File: config.mk
export PLATFORM = asap7
export DESIGN_NAME = ita14_rx
export DESIGN_NICKNAME = d
export VERILOG_FILES = /design/src/rtl/ita14_rx.sv
export SDC_FILE = /design/constraint.sdc
export NUM_CORES = 1
export LEC_CHECK = 0
export BUFFER_PORTS_ARGS = -buffer_cell BUFx3_ASAP7_75t_R
export CAP_MARGIN = 20
export CORE_MARGIN = 1.5
export CORE_UTILIZATION = 55
export CORNER = WC
export DETAILED_ROUTE_END_ITERATION = 7
export HOLD_SLACK_MARGIN = 6.0
export PLACE_DENSITY = 0.82
export SLEW_MARGIN = 0
export SYNTH_ARGS = -nofsm -noshare
export SYNTH_HDL_FRONTEND = slang
export SYNTH_SLANG_ARGS = --single-unit
File: constraint.sdc
# times in ps, capacitances in fF
create_clock -name clk -period 850 [get_ports clk]
set_input_delay 0 -clock clk [delete_from_list [all_inputs] [get_ports clk]]
set_output_delay 0 -clock clk [all_outputs]
set_load 0.5 [all_outputs]
File: src/rtl/ita14_rx.sv
// 14-segment display scanner receiver: captures 12-digit frames into a committed buffer.
// Optional ITA14_RX_MATCH_EN adds a 'match' output flagging the "   NADA     " frame.
module ita14_rx (
  input  logic        clk,
  input  logic        rst,
  input  logic [11:0] sel,
  input  logic [13:0] segm,
  input  logic [3:0]  rd_idx,
  output logic [5:0]  rd_char,
  output logic        frame_done,
  output logic        frame_err,
  output logic        char_err,
`ifdef ITA14_RX_MATCH_EN
  output logic        match,
`endif
  output logic        locked
);

  typedef enum logic {HUNT, RECV} state_t;

  state_t      state;
  logic [3:0]  exp;
  logic [11:0] s_sel;
  logic [13:0] s_segm;
  logic [5:0]  shadow    [11];
  logic [5:0]  committed [12];

  logic [5:0]  code;
  logic        bad;
  logic [3:0]  sel_idx;
  logic        sel_one;

  always_comb begin
    code = 6'h3F;
    bad  = 1'b1;
    case (s_segm)
      14'b00000000000000: begin code = 6'h00; bad = 1'b0; end
      14'b11101111000000: begin code = 6'h01; bad = 1'b0; end
      14'b11110000010010: begin code = 6'h04; bad = 1'b0; end
      14'b01101100100100: begin code = 6'h0E; bad = 1'b0; end
      default:            begin code = 6'h3F; bad = 1'b1; end
    endcase
  end

  always_comb begin
    sel_idx = 4'd0;
    for (int i = 0; i < 12; i++)
      if (s_sel[i]) sel_idx = 4'(i);
  end

  assign sel_one = $onehot(s_sel);
  assign rd_char = (rd_idx < 4'd12) ? committed[rd_idx] : 6'h00;

`ifdef ITA14_RX_MATCH_EN
  localparam logic [5:0] NADA [12] = '{6'h00, 6'h00, 6'h00, 6'h0E, 6'h01, 6'h04,
                                       6'h01, 6'h00, 6'h00, 6'h00, 6'h00, 6'h00};
  logic match_next;

  // Evaluated against the frame being committed, not the old buffer.
  always_comb begin
    match_next = (code == NADA[11]);
    for (int i = 0; i < 11; i++)
      if (shadow[i] != NADA[i]) match_next = 1'b0;
  end
`endif

  always_ff @(posedge clk or posedge rst) begin
    if (rst) begin
      state      <= HUNT;
      exp        <= 4'd0;
      s_sel      <= 12'h000;
      s_segm     <= 14'h0000;
      frame_done <= 1'b0;
      frame_err  <= 1'b0;
      char_err   <= 1'b0;
      locked     <= 1'b0;
`ifdef ITA14_RX_MATCH_EN
      match      <= 1'b0;
`endif
      for (int i = 0; i < 11; i++) shadow[i] <= 6'h00;
      for (int i = 0; i < 12; i++) committed[i] <= 6'h00;
    end else begin
      s_sel      <= sel;
      s_segm     <= segm;
      frame_done <= 1'b0;
      frame_err  <= 1'b0;
      char_err   <= 1'b0;
      case (state)
        HUNT: begin
          if (s_sel == 12'h001) begin
            shadow[0] <= code;
            char_err  <= bad;
            exp       <= 4'd1;
            state     <= RECV;
          end
        end
        RECV: begin
          if (s_sel == 12'h000 || (sel_one && sel_idx == exp - 4'd1)) begin
            state <= RECV;
          end else if (sel_one && sel_idx == exp) begin
            char_err <= bad;
            if (exp == 4'd11) begin
              for (int i = 0; i < 11; i++) committed[i] <= shadow[i];
              committed[11] <= code;
              frame_done    <= 1'b1;
              locked        <= 1'b1;
`ifdef ITA14_RX_MATCH_EN
              match         <= match_next;
`endif
              exp           <= 4'd0;
              state         <= HUNT;
            end else begin
              shadow[exp] <= code;
              exp         <= exp + 4'd1;
            end
          end else begin
            frame_err <= 1'b1;
            locked    <= 1'b0;
            // A digit-0 select that breaks the sequence also starts the next frame.
            if (s_sel == 12'h001) begin
              shadow[0] <= code;
              char_err  <= bad;
              exp       <= 4'd1;
              state     <= RECV;
            end else begin
              exp   <= 4'd0;
              state <= HUNT;
            end
          end
        end
        default: begin
          exp   <= 4'd0;
          state <= HUNT;
        end
      endcase
    end
  end

endmodule
==> impl_metrics.yaml, run 1 <==
clock_network:
  cts_made_buffers: 17
  cts_tree: "built"
  cts_root_buf: "BUFx4"
  clk_pin_slew_ps: 23
  h-tree-depth: 4
  worstSkewPairLatency_ps: 127
  clock-sinks: 131
  clockBufferDepth: 2
grt:
  grt_pass1_wl_um: 3540
  grt_overflow: 0
  grt_max_degree: 80
  first_global_vias: 6957
  track_usage_pct: 10.24
hold_path:
  whs_endpoint: "s_sel[6]"
  whs_path_depth: 7
  hp-start: "sel[6]"
  min_path_type: "in2reg"
synth:
  synth_seq_cells: 131
  netlist_area_sq_um: 99.19
  yosysWarnings: 1
  synth_comb_area_leader: "compound AO/OA/AOI/OAI gates"
  synthAdderAreaFrac_pct: 0
  ys_types: 35
  synthSimpleGateAreaFrac_pct: 20.42
  syn_inst: 650
  ys_seq_area_share_pct: 50.07
  syn_area_per_cell_sq_um: 0.1526
  synth_compound_area_share_pct: 20.92
  yosys.area_share.xor_xnor_pct: 2.514
timing:
  slew_headroom_pct: 24.58
  whs_ps: 29.13
  drv_slew: 0
  worst_slack_ps: 57.14
  fmax_ghz: 1.261
  fin_crit_sh_pct: 93.28
  setup_viol: 0
  final.setup.tns_ps: 0
  rsz0062_at_grt: "false"
  hold_viol_final: 0
  fin_crit_ps: 792.9
  skew_ps: 11.56
  tightest_slew_ps: 241.3
floorplanning:
  rows: 49
  die_h_um: 16.43
  io_pins: 42
  floorplan.initialDensity_pct: 55.98
  coreArea_sq_um: 177.2
  die_w_um: 16.43
  dieArea_sq_um: 269.9
worst_setup_path:
  r2r-end: "committed[21]"
  required_ps: 941
  critPathLaunchType: "register"
  crit_start: "s_sel[5]"
  critical_path_arrival_ps: 884
  cpPeakStageDelay_ps: 128
  crit_chain: "XNOR2x1 > XNOR2x1 > AND5x1 > OR4x1 > XNOR2x1 > OR5x1 > BUFx2 > NOR2x1 > BUFx3 > OA21x2"
  reg2reg_depth: 10
  crit_type: "reg2reg"
  crit_fanout: 32
  critPathTopFamily: "simple AND/OR/NAND/NOR gates"
  regToRegSetupSlack_ps: 57
  endpoint_kind: "register"
  worstReg2RegStart: "s_sel[5]"
  crit_buf_inv: 2
  worst_path_most_repeated_cell: "XNOR2x1"
  crit_slowest_cell: "DFFASRHQNx1"
detailed_routing:
  routed_via_density: 6.953
  ant_nets: 0
  detail_route.drc_violations: 0
  drtPass1Iterations: 4
  vias: 7488
  routed_wl_um: 2191
  wl_per_cell_um: 2.034
  dr.first_iter.drc_count: 184
finish:
  multi_input_area_sq_um: 43.49
  fin_cells: 1077
  area_growth_pct: 26.27
  layout-drive-gt1-share_pct: 39.12
  diodes: 0
  fill_cells: 758
  nets: 998
  seq_area_sq_um: 49.66
place:
  place.gp.congestion: 0.5896
  place_ws_ps: 89.95
  dpl.cell_count: 884
  portBuffers: 41
  hpwl_um: 1282
outcome:
  outcome: "finished clean"
run:
  cap_violations: 0
power:
  p_per_area_nw_per_um2: 2192
  total_power_w: 0.0002745
  leakage_nw: 1379
  ir_drop_v: 0.001010
## placed cells by master (no fill, tap or decap), types with 7 or more instances in the layout
cell type,Yosys,routed
BUFx10,0,19
AND3x1,39,39
OR2x2,10,10
AOI21x1,36,36
BUFx3,4,42
NOR2x1,7,7
OAI21x1,10,10
INVx1,46,45
NAND2x1,100,100
OR3x1,21,21
XNOR2x2,8,8
AND4x1,15,15
OA211x2,27,27
AND2x2,17,17
TIEHIx1,1,131
OA21x2,74,74
AO21x1,29,29
BUFx2,29,165
DFFASRHQNx1,131,131
## worst max path at each step
| stage | end | slack, ps | depth (start not counted) |
|---|---|---|---|
| finish | committed[21] | 57 | 10 |
| global route | committed[18] | 47 | 10 |
| CTS | committed[22] | 85 | 10 |
| detailed placement | committed[18] | 90 | 10 |
| global placement | committed[39] | 103 | 10 |
| floorplan | shadow[0] | 171 | 12 |
## registers in the layout (all words and copies together), names as in the netlist
| name | count |
|---|---|
| committed | 50 |
| shadow | 46 |
| s_segm | 14 |
| s_sel | 12 |
| exp | 4 |
| char_err | 1 |
| frame_done | 1 |
| frame_err | 1 |
| locked | 1 |
| state | 1 |
## power breakdown
part / total (W) / switching [W] / internal, W / leakage [nW]
Clock: 0.000150 / 0.0000599 / 0.0000899 / 105
Combinational: 0.0000364 / 0.0000177 / 0.0000177 / 1020
Sequential: 0.0000882 / 0.00000224 / 0.0000857 / 253
## routing by layer
metal	GRT usage, %	up-vias	wire length, um
M1	-	2730	-
M2	21.53	4134	700
M3	22.53	566	1199
M4	3.236	58	243
M5	2.436	0	47
M6	0	0	0
M7	0	-	0
## repair_timing
action,CTS,global route
hold endpoints to repair,78,0
setup buffers,0,0
hold buffers,161,0
## cell usage after synthesis, drive strengths merged
library cell	count	area [sq um]
DFFASRHQN	131	49.66
NAND2	100	8.748
OA21	74	7.552
INV	46	2.012
BUF	43	3.980
AND3	39	3.412
AOI21	36	4.199
AO21	29	2.537
OA211	27	3.149
OR3	21	1.837
AND2	17	1.487
AND4	15	1.531
XNOR2	14	2.333
OAI21	10	1.166
OR2	10	0.8748
NOR2	7	0.6124
OR4	6	0.6124
AND5	5	0.5832
AO221	5	0.7290
AO32	2	0.2333
AOI211	2	0.3499
NAND3	2	0.3208
OR5	2	0.2333
AO22	1	0.1312
AO31	1	0.2333
OA222	1	0.1750
OA33	1	0.1458
OAI22	1	0.1458
TIEHI	1	0.04374
XOR2	1	0.1604
## cells by family after synthesis
| logic type | Yosys count |
|---|---|
| simple gates | 224 |
| buf+inv | 89 |
| compound gates | 190 |
| other cells | 1 |
| flops | 131 |
| xor+xnor | 15 |
## area by class of cell
class | count | area share (%)
multi-input cells | 429 | 34.73
clock inverters | 9 | 0.6403
repair buffers | 210 | 12.89
inverters | 46 | 1.641
tie cells | 131 | 4.575
flip-flops and latches | 131 | 39.65
clock buffers | 23 | 3.597
well taps | 98 | 2.282
## through the flow
step | utilization [%] | area [sq um]
5_1_grt | 70.69 | 125.2
2_1_floorplan | - | 104.9
3_3_place_gp | 61.01 | 108.1
3_5_place_dp | 61.01 | 108.1
6_report | 70.69 | 125.2
4_1_cts | 70.69 | 125.2
## worst register-to-register path, stage delays in order, from the launching register on
cell,delay (ps)
DFFASRHQNx1,128
XNOR2x1,61
XNOR2x1,60
AND5x1,55
OR4x1,72
XNOR2x1,42
OR5x1,102
BUFx2,65
NOR2x1,21
BUFx3,80
OA21x2,70
(Power assumes the default switching activity.)
==> run 2: changes to the inputs <==
--- a/config.mk
+++ b/config.mk
@@ -10,7 +10,8 @@
 export CORE_MARGIN = 1.5
-export CORE_UTILIZATION = 55
+export CORE_UTILIZATION = 33
 export CORNER = WC
 export DETAILED_ROUTE_END_ITERATION = 7
+export GPL_TIMING_DRIVEN = 0
 export HOLD_SLACK_MARGIN = 6.0
-export PLACE_DENSITY = 0.82
+export PLACE_DENSITY = 0.58
 export SLEW_MARGIN = 0
==> constraint.sdc (replaced) <==
# times in ps, capacitances in fF
create_clock -name clk -period 850 [get_ports clk]
set_input_delay 170 -clock clk [delete_from_list [all_inputs] [get_ports clk]]
set_output_delay 170 -clock clk [all_outputs]
set_load 0.5 [all_outputs]
==> impl_metrics.yaml, run 2 (same netlist as run 1, synthesis figures left out) <==
worst_setup_path:
  cpPeakStageDelay_ps: 125
  worst_path_most_repeated_cell: "XNOR2x1"
  crit_fanout: 10
  required_ps: 941
  critical_path_arrival_ps: 831
  crit_start: "s_sel[5]"
  worstReg2RegStart: "s_sel[5]"
  crit_type: "reg2reg"
  endpoint_kind: "register"
  crit_chain: "XNOR2x1 > XNOR2x1 > AND5x1 > OR4x1 > XNOR2x1 > OR5x1 > BUFx6f > BUFx12f > OR3x1 > BUFx6f > NAND2x1 > OA21x2"
  critPathLaunchType: "register"
  crit_slowest_cell: "DFFASRHQNx1"
finish:
  layout-drive-gt1-share_pct: 30.37
  final_util_pct: 40.27
  multi_input_area_sq_um: 43.49
  largest_register_ffs: 50
  area_growth_pct: 19.34
  nets: 875
  final_cell_mix: "DFFASRHQNx1 (131), TIEHIx1 (131), NAND2x1 (100)"
  diodes: 0
  reg_top3: "committed (50), shadow (46), s_segm (14)"
  fill_cells: 1468
  top_register: "committed"
  seq_area_sq_um: 49.66
  fin_cells: 982
hold_path:
  min_path_type: "in2reg"
  hp-start: "sel[11]"
clock_network:
  cts_resized: 0
  h-tree-depth: 4
  postCtsHoldBufs: 0
  clock-sinks: 131
  cts_made_buffers: 17
  clk_pin_slew_ps: 23
  cts_setup_buffers: 0
  worstSkewPairLatency_ps: 125
  clockBufferDepth: 2
  cts_root_buf: "BUFx4"
  cts_tree: "built"
detailed_routing:
  dr.first_iter.drc_count: 180
  wl_per_cell_um: 2.031
  vias: 6594
  routed_wl_um: 1994
  detail_route.drc_violations: 0
  ant_nets: 0
  drtPass1Iterations: 4
  routed_via_density: 6.715
grt:
  grtUsagem2_pct: 14.55
  grt_util_m3_pct: 11.91
  grt_overflow: 0
  track_usage_pct: 6.065
  m4_usage_pct: 1.938
  first_global_vias: 5936
  busiest_layer: "M2"
  grt_pass1_wl_um: 3176
  grt_max_degree: 31
power:
  ir_drop_v: 0.001221
  p_per_area_nw_per_um2: 2182
  leakage_nw: 1329
timing:
  fin_crit_ps: 740.3
  tightest_slew_ps: 118.6
  skew_ps: 8.061
  rsz0062_at_grt: "false"
  hold_viol_final: 0
  drv_slew: 0
  fmax_ghz: 1.351
  fin_crit_sh_pct: 87.09
  slew_headroom_pct: 62.94
  setup_viol: 0
floorplanning:
  die_w_um: 20.34
  rows: 63
  coreArea_sq_um: 293.9
  die_h_um: 20.34
  dieArea_sq_um: 413.6
  floorplan.initialDensity_pct: 33.75
  io_pins: 42
place:
  portBuffers: 40
  hpwl_um: 1470
  place.gp.congestion: 0.5541
  dpl.cell_count: 950
run:
  cap_violations: 0
outcome:
  outcome: "finished clean"
## run 2: worst max-delay path, delay by kind of cell (launching register included)
family / cells / cell delay, ps
AOI/OAI and AO/OA: 1 / 34
xor gates and xnor gates: 3 / 157
buffers and inverters: 3 / 108
DFF: 1 / 125
and+or+nand+nor: 5 / 277
## run 2: area by class of cell
class	count	share of cell area, %
buffer	43	3.362
clock buffer	19	3.190
clock inverter	13	1.035
inverter	46	1.737
multi-input combinational	429	36.74
sequential	131	41.95
tap	126	3.104
tie	131	4.840
timing repair buffer	44	4.040
## run 2: metrics by stage
step                      hold slack [ps]  power [W]  setup slack (ps)  instance area, sq um  TNS, ps
final                               42.06  0.0002583             109.7                 118.4        0
after global routing                32.25  0.0002673             94.31                 118.4        0
after CTS                           38.21  0.0002605             109.3                 118.4        0
after detailed placement            86.15  0.0001172             113.2                 113.4        0
after global placement              84.67  0.0001157            -171.2                 112.0   -21125
after floorplan                     79.79  0.0001098             57.21                 104.9        0
## run 2: worst paths after layout
path,to,slack (ps),cells past startpoint
max,shadow[39],110,12
min,s_sel[11],42,1
max reg2reg,shadow[39],110,12
min reg2reg,locked,85,1
max in group asynchronous,committed[10],596,5
min in group asynchronous,s_segm[3],60,2
## run 2: where the power goes
group          internal (W)   total, W  switching [W]
sequential        0.0000856  0.0000878     0.00000194
combinational     0.0000118  0.0000273      0.0000145
clock             0.0000793   0.000143      0.0000638
total              0.000177   0.000258      0.0000802
## run 2: metal layers
layer | wire length (um) | share of wire [%] | up-vias
M1 | - | - | 2483
M2 | 861 | 43 | 3814
M3 | 972 | 49 | 273
M4 | 129 | 6.5 | 24
M5 | 30 | 1.5 | 0
M6 | 0 | 0 | 0
M7 | 0 | 0 | -
==> run 3: changes to the inputs <==
CTS_BUF_LIST = BUFx2_ASAP7_75t_R BUFx4_ASAP7_75t_R BUFx8_ASAP7_75t_R   (was not set)
==> impl_metrics.yaml, run 3 (same netlist as run 1, synthesis figures left out) <==
floorplanning:
  die_w_um: 20.34
  floorplan.initialDensity_pct: 33.75
  dieArea_sq_um: 413.6
  coreArea_sq_um: 293.9
  rows: 63
  die_h_um: 20.34
  io_pins: 42
clock_network:
  cts_resized: 0
  worstSkewPairLatency_ps: 116
  cts_setup_buffers: 0
  cts_made_buffers: 17
  clockBufferDepth: 2
  clock-sinks: 131
  h-tree-depth: 4
  cts_tree: "built"
  postCtsHoldBufs: 0
  clk_pin_slew_ps: 26
  cts_root_buf: "BUFx4"
worst_setup_path:
  critical_path_arrival_ps: 821
  critPathCapture: "shadow[39]"
  critPathLaunchType: "register"
  reg2reg_depth: 12
  crit_fanout: 10
  crit_start: "s_sel[5]"
  r2r-end: "shadow[39]"
  endpoint_kind: "register"
  required_ps: 933
  regToRegSetupSlack_ps: 112
  crit_type: "reg2reg"
  worstReg2RegStart: "s_sel[5]"
power:
  sw_frac_of_total_pct: 33.05
  power.internal_w: 0.0001561
  ir_drop_v: 0.0009124
  p_per_area_nw_per_um2: 1999
  seq_power_share_pct: 37.3
  clock_power_share_pct: 51.1
  power_switching_w: 0.00007772
  leakage_nw: 1307
  combPwrFrac_pct: 11.6
finish:
  layout-drive-gt1-share_pct: 30.37
  nets: 875
  final_cell_mix: "DFFASRHQNx1 (131), TIEHIx1 (131), NAND2x1 (100)"
  top_register: "committed"
  reg_top3: "committed (50), shadow (46), s_segm (14)"
  area_growth_pct: 18.58
  diodes: 0
  largest_register_ffs: 50
grt:
  grt_overflow: 0
  grt_pass1_wl_um: 3176
  first_global_vias: 5943
  grt_max_degree: 31
  track_usage_pct: 6.060
detailed_routing:
  ant_nets: 0
  vias: 6555
  wl_per_cell_um: 2.033
  routed_wl_um: 1996
  routed_via_density: 6.675
  detail_route.drc_violations: 0
  drtPass1Iterations: 4
  dr.first_iter.drc_count: 185
outcome:
  outcome: "finished clean"
hold_path:
  whs_path_depth: 1
  min_path_type: "in2reg"
timing:
  worst_slack_ps: 111.8
  rsz0062_at_grt: "false"
  fin_crit_ps: 738.2
  skew_ps: 7.939
  fin_crit_sh_pct: 86.84
  drv_slew: 0
  fmax_ghz: 1.355
  whs_ps: 49.79
  tightest_slew_ps: 120.0
  hold_viol_final: 0
  slew_headroom_pct: 62.50
  setup_viol: 0
place:
  place.gp.congestion: 0.5541
  portBuffers: 40
  hpwl_um: 1470
  place_ws_ps: 113.2
run:
  cap_violations: 0
-- run 3: how the worst min path moves through the flow --
stage	start	slack (ps)	to
finish	sel[11]	50	s_sel[11]
global route	sel[3]	39	s_sel[3]
CTS	sel[3]	45	s_sel[3]
detailed placement	locked	86	locked
global placement	locked	85	locked
floorplan	committed[51]	80	committed[51]
-- run 3: final cells by class --
| class | count | area, sq um |
|---|---|---|
| fill | 1472 | 176.3 |
| sequential | 131 | 49.66 |
| multi-input combinational | 429 | 43.49 |
| tie | 131 | 5.730 |
| timing repair buffer | 44 | 4.782 |
| buffer | 43 | 3.980 |
| tap | 126 | 3.674 |
| clock buffer | 17 | 2.901 |
| inverter | 46 | 2.056 |
| clock inverter | 15 | 1.341 |
-- run 3: metal layers --
layer  track usage (%)  wire length, um  share of wire, %  vias to the layer above
M7                   0                0                 0                        -
M4               1.938              127               6.4                       23
M1                   -                -                 -                     2484
M6                   0                0                 0                        0
M2               14.54              870                44                     3792
M3               11.92              968                48                      256
M5               1.242               29               1.5                        0
-- run 3: worst max-delay path, stage by stage (launching register included) --
cell and delay, ps:
DFFASRHQNx1 125, XNOR2x1 59, XNOR2x1 57, AND5x1 54, OR4x1 72, XNOR2x1 40, OR5x1 77, BUFx6f 37
BUFx12f 30, OR3x1 58, BUFx6f 41, NAND2x1 17, OA21x2 34
-- run 3: power by group through the flow --
stage	Clock (W)	Sequential, W	Combinational (W)
finish	0.000120	0.0000877	0.0000273
global route	0.000127	0.0000878	0.0000291
CTS	0.000122	0.0000877	0.0000274
detailed placement	0	0.0000898	0.0000273
global placement	0	0.0000901	0.0000256
floorplan	0	0.0000897	0.0000201
-- run 3: metrics by stage --
stage	cell area [sq um]	std cells	setup TNS [ps]	util (%)	total power, W
after floorplan	104.9	780	0	-	0.0001098
after global placement	112.0	946	-21125	38.12	0.0001157
after detailed placement	113.4	950	0	38.57	0.0001172
after CTS	117.6	982	0	40.01	0.0002373
after global routing	117.6	982	0	40.01	0.0002440
final	117.6	982	0	40.01	0.0002352
